**src/rtl/linebuff_scheduler_if.sv**
```systemverilog
// Bundle between the line-buffer scheduler and its scanout/renderer peers.
// Handshake: rend_start/rend_abort are single-cycle pulses from the scheduler;
// rend_done is a single-cycle pulse from the renderer, sampled on the rising clock
// edge; there is no back-pressure, so each pulse is consumed in the cycle it is high.
interface linebuff_scheduler_if #(
    parameter int ADDR_W = 9,
    parameter int CNT_W  = 16
);
    logic              pix_ce;
    logic [8:0]        hcount;
    logic [8:0]        vcount;
    logic              hblank;
    logic              vblank;
    logic              scan_valid;
    logic              scan_bank;
    logic [ADDR_W-1:0] scan_addr;
    logic              rend_bank;
    logic [7:0]        rend_line;
    logic              rend_start;
    logic              rend_abort;
    logic              rend_done;
    logic              frame_start;
    logic              underrun;
    logic [CNT_W-1:0]  underrun_cnt;
    logic              fsm_busy;     // debug view of the render FSM (1 = BUSY)

    // Scheduler side.
    modport master (
        input  pix_ce, rend_done,
        output hcount, vcount, hblank, vblank, scan_valid, scan_bank, scan_addr,
               rend_bank, rend_line, rend_start, rend_abort, frame_start,
               underrun, underrun_cnt, fsm_busy
    );

    // Scanout / renderer / timing-source side.
    modport slave (
        output pix_ce, rend_done,
        input  hcount, vcount, hblank, vblank, scan_valid, scan_bank, scan_addr,
               rend_bank, rend_line, rend_start, rend_abort, frame_start,
               underrun, underrun_cnt, fsm_busy
    );
endinterface

```
**src/rtl/linebuff_scheduler.sv**
```systemverilog
// Video timing generator and ping-pong line-buffer controller.
// Scanout reads the front bank while the renderer fills the back bank; banks swap
// at each boundary entering an active line, and a render still in flight at a
// swap is aborted and counted as an underrun.
module linebuff_scheduler #(
    parameter int H_ACTIVE = 320,
    parameter int H_BLANK  = 80,
    parameter int V_ACTIVE = 240,
    parameter int V_BLANK  = 80,
    parameter int ADDR_W   = 9,
    parameter int CNT_W    = 16
) (
    input  logic                 clk,
    input  logic                 rst_n,
    linebuff_scheduler_if.master bus_if
);

    localparam int         H_TOTAL = H_ACTIVE + H_BLANK;
    localparam int         V_TOTAL = V_ACTIVE + V_BLANK;
    localparam logic [8:0] H_LAST  = 9'(H_TOTAL - 1);
    localparam logic [8:0] V_LAST  = 9'(V_TOTAL - 1);
    localparam logic [8:0] H_ACT9  = 9'(H_ACTIVE);
    localparam logic [8:0] V_ACT9  = 9'(V_ACTIVE);

    typedef enum logic {
        ST_IDLE = 1'b0,
        ST_BUSY = 1'b1
    } state_t;

    // Timing counters
    logic [8:0]       hcount_q, hcount_d;
    logic [8:0]       vcount_q, vcount_d;

    // Bank / request / status registers
    logic             scan_bank_q, scan_bank_d;
    logic [7:0]       rend_line_q, rend_line_d;
    logic             rend_start_q, rend_start_d;
    logic             rend_abort_q, rend_abort_d;
    logic             frame_start_q, frame_start_d;
    logic             underrun_q, underrun_d;
    logic [CNT_W-1:0] ucnt_q, ucnt_d;
    logic             kick_q, kick_d;
    state_t           state_q, state_d;

    // Boundary decode
    logic       line_end;   // this cycle's pixel advance wraps hcount
    logic [8:0] v_next;     // vcount after the wrap
    logic [8:0] v_target;   // line to render during v_next
    logic       swap;       // boundary entering an active line
    logic       req;        // boundary that requests a new line
    logic       done_ok;    // rend_done that counts (not coincident with rend_start)

    assign line_end = bus_if.pix_ce && (hcount_q == H_LAST);
    assign v_next   = (vcount_q == V_LAST) ? 9'd0 : vcount_q + 9'd1;
    assign v_target = (v_next == V_LAST) ? 9'd0 : v_next + 9'd1;
    assign swap     = line_end && (v_next < V_ACT9);
    assign req      = line_end && (v_target < V_ACT9);
    assign done_ok  = bus_if.rend_done && !rend_start_q;

    // Next-state for the pixel/line counters; frozen while pix_ce is low.
    always_comb begin
        hcount_d = hcount_q;
        vcount_d = vcount_q;
        if (bus_if.pix_ce) begin
            hcount_d = line_end ? 9'd0 : hcount_q + 9'd1;
        end
        if (line_end) begin
            vcount_d = v_next;
        end
    end

    // Render FSM next-state plus bank swap, request, underrun and frame pulses.
    always_comb begin
        state_d       = state_q;
        kick_d        = kick_q;
        scan_bank_d   = scan_bank_q;
        rend_line_d   = rend_line_q;
        rend_start_d  = 1'b0;
        rend_abort_d  = 1'b0;
        frame_start_d = 1'b0;
        underrun_d    = 1'b0;
        ucnt_d        = ucnt_q;

        if (swap) begin
            scan_bank_d = ~scan_bank_q;
        end

        if (line_end && (v_next == 9'd0)) begin
            frame_start_d = 1'b1;
        end

        // A render still running when its bank is handed to scanout is cancelled.
        if (swap && (state_q == ST_BUSY) && !done_ok) begin
            underrun_d   = 1'b1;
            rend_abort_d = 1'b1;
            if (ucnt_q != '1) begin
                ucnt_d = ucnt_q + CNT_W'(1);
            end
        end

        case (state_q)
            ST_IDLE: state_d = ST_IDLE;
            ST_BUSY: if (underrun_d || done_ok) state_d = ST_IDLE;
            default: state_d = ST_IDLE;
        endcase

        // A new request wins over completion/abort: the FSM ends BUSY.
        if (kick_q) begin
            rend_start_d = 1'b1;
            rend_line_d  = 8'd0;
            kick_d       = 1'b0;
            state_d      = ST_BUSY;
        end else if (req) begin
            rend_start_d = 1'b1;
            rend_line_d  = 8'(v_target);
            state_d      = ST_BUSY;
        end
    end

    // State registers; reset leaves the last blank line current so the first
    // boundary enters line 0 of a fresh frame.
    always_ff @(posedge clk or negedge rst_n) begin
        if (!rst_n) begin
            hcount_q      <= 9'd0;
            vcount_q      <= V_LAST;
            scan_bank_q   <= 1'b0;
            rend_line_q   <= 8'd0;
            rend_start_q  <= 1'b0;
            rend_abort_q  <= 1'b0;
            frame_start_q <= 1'b0;
            underrun_q    <= 1'b0;
            ucnt_q        <= '0;
            kick_q        <= 1'b1;
            state_q       <= ST_IDLE;
        end else begin
            hcount_q      <= hcount_d;
            vcount_q      <= vcount_d;
            scan_bank_q   <= scan_bank_d;
            rend_line_q   <= rend_line_d;
            rend_start_q  <= rend_start_d;
            rend_abort_q  <= rend_abort_d;
            frame_start_q <= frame_start_d;
            underrun_q    <= underrun_d;
            ucnt_q        <= ucnt_d;
            kick_q        <= kick_d;
            state_q       <= state_d;
        end
    end

    assign bus_if.hcount       = hcount_q;
    assign bus_if.vcount       = vcount_q;
    assign bus_if.hblank       = (hcount_q >= H_ACT9);
    assign bus_if.vblank       = (vcount_q >= V_ACT9);
    assign bus_if.scan_valid   = !bus_if.hblank && !bus_if.vblank;
    assign bus_if.scan_addr    = bus_if.scan_valid ? ADDR_W'(hcount_q) : '0;
    assign bus_if.scan_bank    = scan_bank_q;
    assign bus_if.rend_bank    = ~scan_bank_q;
    assign bus_if.rend_line    = rend_line_q;
    assign bus_if.rend_start   = rend_start_q;
    assign bus_if.rend_abort   = rend_abort_q;
    assign bus_if.frame_start  = frame_start_q;
    assign bus_if.underrun     = underrun_q;
    assign bus_if.underrun_cnt = ucnt_q;
    assign bus_if.fsm_busy     = (state_q == ST_BUSY);

endmodule

```
**src/flat_wrapper.sv**
```systemverilog
// flat-port wrapper written by rule: the top's interface ports become plain ports
module linebuff_scheduler_flat 
#(
    parameter int H_ACTIVE = 320,
    parameter int H_BLANK  = 80,
    parameter int V_ACTIVE = 240,
    parameter int V_BLANK  = 80,
    parameter int ADDR_W   = 9,
    parameter int CNT_W    = 16
)
  (clk, rst_n, bus_if_pix_ce, bus_if_rend_done, bus_if_hcount, bus_if_vcount, bus_if_hblank, bus_if_vblank, bus_if_scan_valid, bus_if_scan_bank, bus_if_scan_addr, bus_if_rend_bank, bus_if_rend_line, bus_if_rend_start, bus_if_rend_abort, bus_if_frame_start, bus_if_underrun, bus_if_underrun_cnt, bus_if_fsm_busy);
  linebuff_scheduler_if #(.ADDR_W(ADDR_W), .CNT_W(CNT_W)) bus_if_i ();
  input  logic clk;
  input  logic rst_n;
  input wire logic [$bits(bus_if_i.pix_ce)-1:0] bus_if_pix_ce;
  input wire logic [$bits(bus_if_i.rend_done)-1:0] bus_if_rend_done;
  output wire logic [$bits(bus_if_i.hcount)-1:0] bus_if_hcount;
  output wire logic [$bits(bus_if_i.vcount)-1:0] bus_if_vcount;
  output wire logic [$bits(bus_if_i.hblank)-1:0] bus_if_hblank;
  output wire logic [$bits(bus_if_i.vblank)-1:0] bus_if_vblank;
  output wire logic [$bits(bus_if_i.scan_valid)-1:0] bus_if_scan_valid;
  output wire logic [$bits(bus_if_i.scan_bank)-1:0] bus_if_scan_bank;
  output wire logic [$bits(bus_if_i.scan_addr)-1:0] bus_if_scan_addr;
  output wire logic [$bits(bus_if_i.rend_bank)-1:0] bus_if_rend_bank;
  output wire logic [$bits(bus_if_i.rend_line)-1:0] bus_if_rend_line;
  output wire logic [$bits(bus_if_i.rend_start)-1:0] bus_if_rend_start;
  output wire logic [$bits(bus_if_i.rend_abort)-1:0] bus_if_rend_abort;
  output wire logic [$bits(bus_if_i.frame_start)-1:0] bus_if_frame_start;
  output wire logic [$bits(bus_if_i.underrun)-1:0] bus_if_underrun;
  output wire logic [$bits(bus_if_i.underrun_cnt)-1:0] bus_if_underrun_cnt;
  output wire logic [$bits(bus_if_i.fsm_busy)-1:0] bus_if_fsm_busy;
  assign bus_if_i.pix_ce = bus_if_pix_ce;
  assign bus_if_i.rend_done = bus_if_rend_done;
  assign bus_if_hcount = bus_if_i.hcount;
  assign bus_if_vcount = bus_if_i.vcount;
  assign bus_if_hblank = bus_if_i.hblank;
  assign bus_if_vblank = bus_if_i.vblank;
  assign bus_if_scan_valid = bus_if_i.scan_valid;
  assign bus_if_scan_bank = bus_if_i.scan_bank;
  assign bus_if_scan_addr = bus_if_i.scan_addr;
  assign bus_if_rend_bank = bus_if_i.rend_bank;
  assign bus_if_rend_line = bus_if_i.rend_line;
  assign bus_if_rend_start = bus_if_i.rend_start;
  assign bus_if_rend_abort = bus_if_i.rend_abort;
  assign bus_if_frame_start = bus_if_i.frame_start;
  assign bus_if_underrun = bus_if_i.underrun;
  assign bus_if_underrun_cnt = bus_if_i.underrun_cnt;
  assign bus_if_fsm_busy = bus_if_i.fsm_busy;
  linebuff_scheduler #(.H_ACTIVE(H_ACTIVE), .H_BLANK(H_BLANK), .V_ACTIVE(V_ACTIVE), .V_BLANK(V_BLANK), .ADDR_W(ADDR_W), .CNT_W(CNT_W)) u_core (.clk(clk), .rst_n(rst_n), .bus_if(bus_if_i));
endmodule
```
**config.mk**
```make
export PLATFORM = ihp-sg13g2
export DESIGN_NAME = linebuff_scheduler_flat
export DESIGN_NICKNAME = d
export VERILOG_FILES = /design/src/rtl/linebuff_scheduler_if.sv /design/src/rtl/linebuff_scheduler.sv /design/src/flat_wrapper.sv
export SDC_FILE = /design/constraint.sdc
export NUM_CORES = 1
export LEC_CHECK = 0
export BUFFER_PORTS_ARGS = -buffer_cell sg13g2_buf_2
export CAP_MARGIN = 10
export CORE_UTILIZATION = 49
export DETAILED_ROUTE_END_ITERATION = 7
export PLACE_DENSITY = 0.82
export SLEW_MARGIN = 20
export SYNTH_ARGS = -nofsm -noshare
export SYNTH_HDL_FRONTEND = slang
export SYNTH_SLANG_ARGS = --single-unit
```
**constraint.sdc**
```tcl
create_clock -name clk -period 1.3 [get_ports clk]
set_clock_uncertainty 0.05 [all_clocks]
set_input_delay 0.065 -clock clk [delete_from_list [all_inputs] [get_ports clk]]
set_output_delay 0.065 -clock clk [all_outputs]
set_load 0.02 [all_outputs]
```
==> results of run 1 <==
[state kept, by name, summed over array words and instances (netlist names)]
| signal | count |
|---|---|
| u_core.bus_if.rend_start | 1 |
| u_core.bus_if.frame_start | 1 |
| u_core.bus_if.fsm_busy | 1 |
| u_core.bus_if.hcount | 9 |
| u_core.bus_if.rend_abort | 1 |
| u_core.bus_if.rend_line | 8 |
| u_core.bus_if.scan_bank | 1 |
| u_core.kick_q | 1 |
| u_core.bus_if.underrun_cnt | 16 |
| u_core.bus_if.vcount | 9 |
[repair_timing]
item	CTS	global route
resized for setup	14	22
hold buffers	3	0
endpoints found under the hold margin	3	0
endpoints found under the setup margin	34	45
pin swaps	13	18
setup buffers	11	12
[worst min path at each step]
stage,to,cells past startpoint
final,u_core.bus_if.rend_abort,5
after CTS,u_core.bus_if.rend_abort,5
after detailed placement,u_core.bus_if.hcount[0],2
after floorplan,u_core.bus_if.hcount[0],1
after global routing,u_core.bus_if.rend_abort,5
after global placement,u_core.bus_if.hcount[0],2
[per-layer routing]
metal | vias up | track usage, %
Metal2 | 1097 | 20.8
Metal1 | 1256 | -
Metal5 | - | 0
Metal4 | 0 | 0.320
Metal3 | 54 | 10.7
[cells by family (layout without fill, tap and decap cells)]
family                    count (synthesis)  after routing  synth area share [%]
buffers and inverters                    32            191                  5.32
and+or+nand+nor                         126            126                  26.7
other                                     1              1                 0.154
muxes                                    10             10                  3.85
xor gates and xnor gates                 30             30                  9.24
AOI/OAI and AO/OA                        23             23                  4.78
DFF                                      48             48                  49.9
[cell type report]
class / count / area share (%)
Multi-Input combinational cell: 189 / 34.9
Clock buffer: 16 / 2.88
Inverter: 19 / 1.64
Tie cell: 1 / 0.115
Sequential cell: 48 / 37.4
Timing Repair Buffer: 156 / 23.0
[worst max-delay path, cell delays in order (launching register included)]
cell and delay [ns]:
dfrbpq_1 0.19, or4_1 0.24, nor3_2 0.11, a21o_2 0.14, buf_1 0.07, buf_2 0.09, nand4_1 0.13, nand2b_1 0.09
buf_8 0.10, mux2_1 0.16
[power groups by stage]
stage,Clock [mW],Combinational (mW),Sequential (mW)
global placement,0,0.396,2.15
finish,0.640,0.437,2.12
detailed placement,0,0.411,2.15
global route,0.711,0.479,2.13
floorplan,0,0.115,2.25
CTS,0.653,0.419,2.13
[cell usage after synthesis (9+ instances only)]
cell type	number	area, um2
inv_1	19	103
nand2_1	18	131
nand3_1	10	90.7
nor2_1	19	138
dfrbpq_1	48	2350
o21ai_1	11	99.8
xor2_1	11	160
and2_1	22	200
nand2b_1	11	99.8
nor3_2	10	163
xnor2_1	19	276
a21oi_1	9	81.6
mux2_1	10	181
==> impl_metrics.csv, run 1 <==
group,metric,value,unit
power_and_ir_drop,leakagePower,222,nW
route,drc,0,
placement,gp_congestion,0.528,
timing,drv_slew,0,
run_status,status,"complete, but fails checks",
yosys,synthCells,270,
yosys,syn_avg_cell_area,17.4,um2
clocking,cts_root_buf,"buf_4",
route,initialDrtViolationCount,147,
timing,worst_slew_margin_rel,91.1,%
worst_setup_path,start_kind,"flop",
route,routedWlPerCell,22.8,um
power_and_ir_drop,internal-power,2.58,mW
global_routing,grt_max_degree,9,
worst_setup_path,r2r_end,"u_core.bus_if.rend_line[2]",
run_status,violations,"setup timing",
clocking,cts_tree,"done",
worst_setup_path,end_kind,"flop",
finish,layout.cells.non_filler,429,
global_routing,grt_pass1_wl,15400,um
floorplan,die_w,133,um
clocking,numCtsBuffers,9,
floorplan,taps,0,
route,routed.top_layer,"Metal4",
worst_hold_path,worst_hold_startpoint,"bus_if_rend_done",
timing,period_share,113,%
power_and_ir_drop,combPwrFrac,13.7,%
worst_hold_path,min_path_type,"input pin to flop",
worst_setup_path,crit_required,1.37,ns
clocking,clk_path_buf_depth,2,
yosys,ys_warn_count,1,
global_routing,first_global_vias,2449,
floorplan,pin_count,65,
worst_setup_path,worstRegToRegCells,9,
worst_setup_path,cp-endpoint,"u_core.bus_if.rend_line[2]",
finish,design_area,6310,um2
finish,most-common-layout-cells,"74 x buf_1, 74 x buf_2, 42 x dfrbpq_1",
global_routing,grt-ovfl-total,0,
clocking,clkTransAtPathRegs,0.05,ns
finish,n_antenna_cell,0,
worst_setup_path,rrSetupSlack,-0.17,ns
floorplan,dieArea,17700,um2
timing,rsz0062_at_grt,"true",
power_and_ir_drop,ir_drop,4.59,mV
floorplan,rows,25,
route,wl_metal3,3860,um
route,routed_via_density,5.61,
power_and_ir_drop,p_sw_share,19.4,%
timing,setup_violations,27,
floorplan,dieHeight,133,um
worst_setup_path,critPathLaunch,"u_core.bus_if.vcount[3]",
power_and_ir_drop,p_total,3.20,mW
worst_setup_path,critical_path_class,"flop to flop",
worst_setup_path,arrival,1.54,ns
clocking,clkSinkCount,48,
yosys,ys.flop_type,"dfrbpq_1",
route,wl_metal2,5600,um
route,wl_metal4,311,um
job,maxCapViolations,0,
power_and_ir_drop,clkPwrFrac,20.0,%
timing,finalHoldViolCount,0,
placement,dpl_worst_slack,-0.198,ns
power_and_ir_drop,powerDensity,507,nW/um2
finish,nNetsFinal,428,
finish,regArea,2360,um2
floorplan,start_util,51.2,%
placement,dpl-instance-area,5730,um2
finish,final_layout_size_suffix_gt1_share,31.5,%
global_routing,antenna_found_initial,0,
route,ant_nets,0,
timing,max_freq,681,MHz
placement,io_buffers,64,
finish,n_fill_cell,435,
route,routed_wl,9770,um
timing,whs,0.0990,ns
global_routing,grt_use_total,7.63,%
timing,setup_tns,-3.11,ns
power_and_ir_drop,p_switching,0.623,mW
timing,drv_fanout,0,
timing,layout_min_cycle_time,1.47,ns
timing,worst_slew_pin_slew,0.223,ns
timing,setup_ws,-0.169,ns
clocking,clock_latency,0.23,ns
route,drt_first_pass_iters,4,
placement,place_inst,392,
worst_setup_path,r2r_start,"u_core.bus_if.vcount[3]",
yosys,synth-seq-cells,48,
yosys,synth.distinct_cells,32,
finish,multi_input_area,2200,um2
placement,dp_hpwl,7340,um
worst_setup_path,critPathMaxFanout,7,
yosys,syn_area,4710,um2
power_and_ir_drop,seqPwrFrac,66.4,%
yosys,synth_seq_area_share,49.9,%
yosys,synth_nets,274,
finish,synthToLayoutAreaGrowth,34.0,%
finish,post-route-util,68.5,%
floorplan,coreArea,9210,um2
clocking,cts_htree_levels,3,
route,num_vias,2407,
No activity file was read; power rests on OpenSTA's default activity.
==> run 2: changes to the inputs <==
Settings changed: ABC_AREA set to 1, PLACE_DENSITY 0.82 to 0.83.
==> impl_metrics.csv, run 2 <==
group,metric,value,unit
clocking,cts_htree_levels,3,
timing,whs,0.0760,ns
worst_setup_path,rrSetupSlack,-0.36,ns
route,drt_first_pass_iters,4,
yosys,synth_area_leaders,"dfrbpq_1 52%, nand2_1 8.2%, xnor2_1 5.8%",
global_routing,antenna_found_initial,0,
timing,drv_slew,0,
run_status,status,"complete, but fails checks",
route,ant_nets,0,
clocking,clkTransAtPathRegs,0.05,ns
finish,layout.cells.non_filler,539,
finish,largest_reg_flops,16,
timing,drv_fanout,0,
worst_setup_path,start_kind,"flop",
yosys,ys_warn_count,1,
timing,setup_ws,-0.361,ns
worst_setup_path,cp_cell_sequence,"nor2_2 -> nand3_1 -> buf_1 -> nor2b_2 -> nand2_2 -> nand3_1 -> nand2_2 -> nand2_2 -> nand3_1 -> nand2_1 -> nand2_1 -> nand2_2 -> nand2_2 -> nand2_2 -> buf_8 -> nand3_1 -> nand2_1",
route,routedWlPerCell,22.8,um
timing,worst_slew_pin_slew,0.229,ns
worst_setup_path,critical_path_class,"flop to flop",
global_routing,grt-ovfl-total,0,
worst_setup_path,crit_slowest_cell,"dfrbpq_2",
worst_setup_path,cp-endpoint,"u_core.bus_if.rend_line[2]",
timing,finalHoldViolCount,0,
timing,max_freq,602,MHz
worst_setup_path,critPathMaxFanout,6,
finish,design_area,7050,um2
floorplan,die_w,131,um
finish,final_layout_size_suffix_gt1_share,32.8,%
global_routing,grt_pass1_wl,18100,um
worst_setup_path,worstRegToRegCells,17,
floorplan,start_util,51.9,%
yosys,synthCells,290,
placement,place_inst,456,
placement,io_buffers,64,
route,initialDrtViolationCount,283,
timing,rsz0062_at_grt,"true",
clocking,clk_path_buf_depth,2,
floorplan,dieArea,17100,um2
yosys,synth_seq_area_share,52.2,%
timing,layout_min_cycle_time,1.66,ns
floorplan,taps,0,
yosys,ys.flop_type,"dfrbpq_1",
floorplan,rows,24,
yosys,netlist.area_leader.share,52.2,%
global_routing,grt_use_total,9.30,%
route,drc,0,
route,routed_wl,12300,um
power_and_ir_drop,leakagePower,162,nW
floorplan,pin_count,65,
finish,nNetsFinal,539,
worst_hold_path,min_path_type,"input pin to flop",
clocking,cts_tree,"done",
worst_setup_path,end_kind,"flop",
worst_setup_path,crit_required,1.37,ns
yosys,synth.distinct_cells,23,
clocking,clock_latency,0.24,ns
finish,n_antenna_cell,0,
worst_setup_path,max_stage_delay,0.19,ns
job,maxCapViolations,0,
placement,dpl-instance-area,5860,um2
timing,setup_violations,32,
yosys,synth_nets,294,
worst_setup_path,timing.critical_path.mode_cell,"nand2_2",
run_status,violations,"setup timing",
yosys,synth_top_area_cell,"dfrbpq_1",
global_routing,first_global_vias,2810,
power_and_ir_drop,powerDensity,517,nW/um2
clocking,cts_root_buf,"buf_4",
floorplan,coreArea,8670,um2
yosys,syn_area,4500,um2
clocking,clkSinkCount,48,
finish,synthToLayoutAreaGrowth,56.6,%
yosys,synth-seq-cells,48,
placement,gp_congestion,0.524,
worst_setup_path,r2r_end,"u_core.bus_if.rend_line[2]",
finish,most-common-layout-cells,"159 x buf_1, 65 x buf_2, 40 x dfrbpq_1",
power_and_ir_drop,ir_drop,6.94,mV
timing,period_share,128,%
route,num_vias,2981,
yosys,syn_avg_cell_area,15.5,um2
yosys,synth_most_common_cell,"nand2_1",
worst_setup_path,critPathLaunch,"u_core.bus_if.vcount[1]",
floorplan,dieHeight,131,um
placement,dp_hpwl,7910,um
clocking,numCtsBuffers,9,
worst_setup_path,arrival,1.73,ns
global_routing,grt_max_degree,9,
timing,worst_slew_margin_rel,90.9,%
worst_setup_path,r2r_start,"u_core.bus_if.vcount[1]",
route,routed_via_density,5.53,
yosys,synth_common_cells,"51 x nand2_1, 48 x dfrbpq_1, 36 x inv_1",
finish,layout_commonest_cell,"buf_1",
[run 2: changes by cell type after synthesis, moves of 8 or more]
cell | before | now
nand2b_1 | 11 | 0
inv_1 | 19 | 36
nand3_1 | 10 | 18
and2_1 | 22 | 2
nor2_1 | 19 | 33
mux2_1 | 10 | 0
nand2_1 | 18 | 51
nor3_2 | 10 | 0
[run 2: critical path, delay by kind of cell, from the launching register on]
family	cells	cell delay, ns
AND/OR/NAND/NOR	15	1.11
buffers and inverters	2	0.20
flip-flops	1	0.19
[run 2: worst min-delay path by stage]
stage / startpoint / end / slack (ns) / cells after the start
finish: bus_if_pix_ce / u_core.bus_if.hcount[2] / 0.08 / 4
floorplan: bus_if_pix_ce / u_core.bus_if.hcount[0] / 0.09 / 1
global placement: bus_if_pix_ce / u_core.bus_if.hcount[0] / 0.18 / 2
detailed placement: bus_if_pix_ce / u_core.bus_if.hcount[0] / 0.19 / 2
global route: bus_if_pix_ce / u_core.bus_if.hcount[2] / 0.06 / 4
CTS: bus_if_pix_ce / u_core.bus_if.hcount[2] / 0.04 / 4
[run 2: what timing repair did]
action / 4_1_cts / 5_1_grt
endpoints found under the setup margin: 38 / 44
setup buffers: 73 / 17
hold endpoints to repair: 5 / 0
hold buffers: 2 / 0
gates resized for setup: 43 / 53
pin swaps: 15 / 25
[run 2: routing by layer]
| metal | part of all wire (%) | wire length (um) | global-route usage [%] | up-vias |
|---|---|---|---|---|
| Metal3 | 37 | 4550 | 11.9 | 115 |
| Metal1 | - | - | - | 1473 |
| Metal4 | 5.7 | 706 | 0.383 | 0 |
| Metal5 | 0 | 0 | 0 | - |
| Metal2 | 57 | 7050 | 27.0 | 1393 |
[run 2: through the flow]
step | setup TNS, ns | total power [mW] | worst slack (ns) | util, %
detailed placement | -6.54 | 2.81 | -0.291 | 67.6
global route | -12.35 | 3.76 | -0.485 | 81.4
finish | -8.53 | 3.64 | -0.361 | 81.4
floorplan | -6.51 | 2.50 | -0.332 | -
CTS | -5.78 | 3.46 | -0.253 | 77.5
global placement | -4.54 | 2.79 | -0.230 | 67.6
[run 2: power by group]
| part | internal, mW | switching [mW] |
|---|---|---|
| Sequential | 2.12 | 0.0634 |
| Combinational | 0.350 | 0.446 |
| Clock | 0.307 | 0.353 |
| Total | 2.78 | 0.863 |
[run 2: kinds of logic (layout without fill, tap and decap cells)]
family	count (synthesis)	after routing	synth area share, %
AND/OR/NAND/NOR	141	141	26.4
flip-flops	48	48	52.2
buffers and inverters	41	290	5.88
AO/OA/AOI/OAI	32	32	6.65
XOR/XNOR	27	27	8.71
other	1	1	0.161
[run 2: final cells by class]
class                           count  area, um2
Inverter                           36        220
Multi-Input combinational cell    200       2100
Sequential cell                    48       2370
Timing Repair Buffer              239       2180
Clock buffer                       15        174
Fill cell                         315       1610
Tie cell                            1       7.26
==> run 3: changes to the inputs <==
Settings changed: GPL_TIMING_DRIVEN set to 0.
==> impl_metrics.csv, run 3 (synthesis results as in run 2) <==
group,metric,value,unit
clocking,numCtsBuffers,9,
timing,drv_fanout,0,
timing,setup_tns,-10.31,ns
global_routing,grt-ovfl-total,0,
worst_setup_path,critPathMaxFanout,8,
worst_setup_path,end_kind,"flop",
global_routing,grt_pass1_wl,17700,um
worst_setup_path,arrival,1.80,ns
job,maxCapViolations,0,
finish,largest_reg_flops,16,
power_and_ir_drop,p_switching,0.798,mW
power_and_ir_drop,ir_drop,5.42,mV
floorplan,start_util,51.9,%
clocking,cts_root_buf,"buf_4",
worst_setup_path,start_kind,"flop",
clocking,clkSinkCount,48,
route,routed_wl,12100,um
route,initialDrtViolationCount,217,
finish,layout_commonest_cell,"buf_1",
power_and_ir_drop,powerDensity,528,nW/um2
placement,io_buffers,64,
power_and_ir_drop,seqPwrFrac,63.1,%
worst_setup_path,critPathTopFamily,"simple AND/OR/NAND/NOR gates",
clocking,clkTransAtPathRegs,0.05,ns
finish,nNetsFinal,480,
run_status,status,"complete, but fails checks",
route,ant_nets,0,
placement,dpl-instance-area,5220,um2
route,routedWlPerCell,25.3,um
finish,n_fill_cell,338,
power_and_ir_drop,clkPwrFrac,18.4,%
route,drc,0,
worst_setup_path,crit_slowest_cell,"dfrbpq_2",
route,drt_first_pass_iters,4,
timing,setup_violations,30,
floorplan,die_w,131,um
global_routing,grt_use_total,9.25,%
floorplan,dieArea,17100,um2
finish,most-common-layout-cells,"102 x buf_1, 63 x buf_2, 38 x dfrbpq_1",
global_routing,first_global_vias,2614,
clocking,clk_path_buf_depth,2,
floorplan,pin_count,65,
route,routed_via_density,5.78,
worst_setup_path,critical_path_class,"flop to flop",
worst_setup_path,cp_cell_sequence,"nand3_1 -> nor2b_2 -> nand3_1 -> nor2b_2 -> nand2_2 -> nor2b_2 -> nand4_1 -> nor2b_2 -> and2_2 -> nand2_2 -> nand2_2 -> buf_8 -> buf_16 -> nand2_2 -> o21ai_1",
global_routing,grt_max_degree,9,
timing,worst_slew_pin_slew,0.255,ns
timing,max_freq,570,MHz
clocking,cts_tree,"done",
placement,gp_congestion,0.524,
power_and_ir_drop,p_sw_share,22.7,%
power_and_ir_drop,leakagePower,183,nW
timing,finalHoldViolCount,0,
placement,dp_hpwl,7160,um
timing,rsz0062_at_grt,"true",
finish,final_layout_size_suffix_gt1_share,37.7,%
timing,worst_slew_margin_rel,89.8,%
timing,drv_slew,0,
floorplan,taps,0,
worst_setup_path,crit_required,1.34,ns
timing,setup_ws,-0.454,ns
timing,period_share,135,%
finish,design_area,6660,um2
worst_setup_path,crit_buf_inv,2,
worst_hold_path,min_path_type,"input pin to flop",
floorplan,rows,24,
floorplan,coreArea,8670,um2
timing,layout_min_cycle_time,1.75,ns
run_status,violations,"setup timing",
clocking,clock_latency,0.23,ns
power_and_ir_drop,combPwrFrac,18.5,%
route,num_vias,2776,
finish,synthToLayoutAreaGrowth,48.0,%
global_routing,antenna_found_initial,0,
finish,n_antenna_cell,0,
clocking,cts_htree_levels,3,
power_and_ir_drop,internal-power,2.72,mW
worst_setup_path,max_stage_delay,0.19,ns
floorplan,dieHeight,131,um
-- run 3: cell types whose count changed in the layout (fill, tap and decap cells not counted), sizes merged --
cell,delta
buf,-59
-- run 3: power by group through the flow --
stage          clock (mW)  sequential [mW]  combinational, mW
3_3_place_gp            0             2.23              0.477
5_1_grt             0.718             2.23              0.700
4_1_cts             0.653             2.20              0.525
6_report            0.648             2.22              0.651
2_1_floorplan           0             2.28              0.221
3_5_place_dp            0             2.23              0.500
-- run 3: cell type report --
class	count	area (um2)	share of cell area [%]
buffer	5	68.9	1.03
multi-input combinational	200	2120	31.8
tie	1	7.26	0.109
clock buffer	15	174	2.61
sequential	48	2370	35.6
timing repair buffer	175	1700	25.5
inverter	36	221	3.32
-- run 3: worst paths after layout --
kind                                                from                            end  slack (ns)  cells past startpoint
setup / recovery           u_core.bus_if.underrun_cnt[2]  u_core.bus_if.underrun_cnt[2]       -0.45                     15
hold / removal                             bus_if_pix_ce        u_core.bus_if.hcount[2]        0.04                      4
setup reg to reg           u_core.bus_if.underrun_cnt[2]  u_core.bus_if.underrun_cnt[2]       -0.45                     15
hold reg to reg                  u_core.bus_if.scan_bank        u_core.bus_if.scan_bank        0.25                      1
max in group asynchronous                          rst_n  u_core.bus_if.underrun_cnt[0]        0.67                      4
min in group asynchronous                          rst_n       u_core.bus_if.rend_start        0.32                      3
-- run 3: routing by layer --
layer	wire length [um]	vias to the layer above	track usage, %	share of wire (%)
Metal5	0	-	0	0
Metal2	6420	1282	25.5	53
Metal3	4550	140	12.2	37
Metal1	-	1354	-	-
Metal4	1180	0	1.34	9.7
-- run 3: what timing repair did --
action | in CTS | in global routing
pin swaps | 25 | 26
setup buffers | 91 | 60
endpoints found under the setup margin | 41 | 45
hold buffers | 1 | 1
gates resized for setup | 61 | 48
endpoints found under the hold margin | 1 | 1
-- run 3: worst register-to-register path, delay by kind of cell (launching register included) --
kind	cells	stage delay [ns]
simple gates	12	1.15
compound gates	1	0.06
flops	1	0.19
buf+inv	2	0.17
-- run 3: through the flow --
step / util [%] / setup slack (ns) / hold WS, ns / power (mW) / cells
CTS: 72.4 / -0.303 / 0.0157 / 3.38 / 468
detailed placement: 60.2 / -0.730 / 0.190 / 2.73 / 370
floorplan: - / -0.332 / 0.0882 / 2.50 / 290
global route: 76.9 / -0.568 / 0.0229 / 3.65 / 480
finish: 76.9 / -0.454 / 0.0410 / 3.52 / 480
global placement: 58.9 / -0.428 / 0.189 / 2.70 / 354
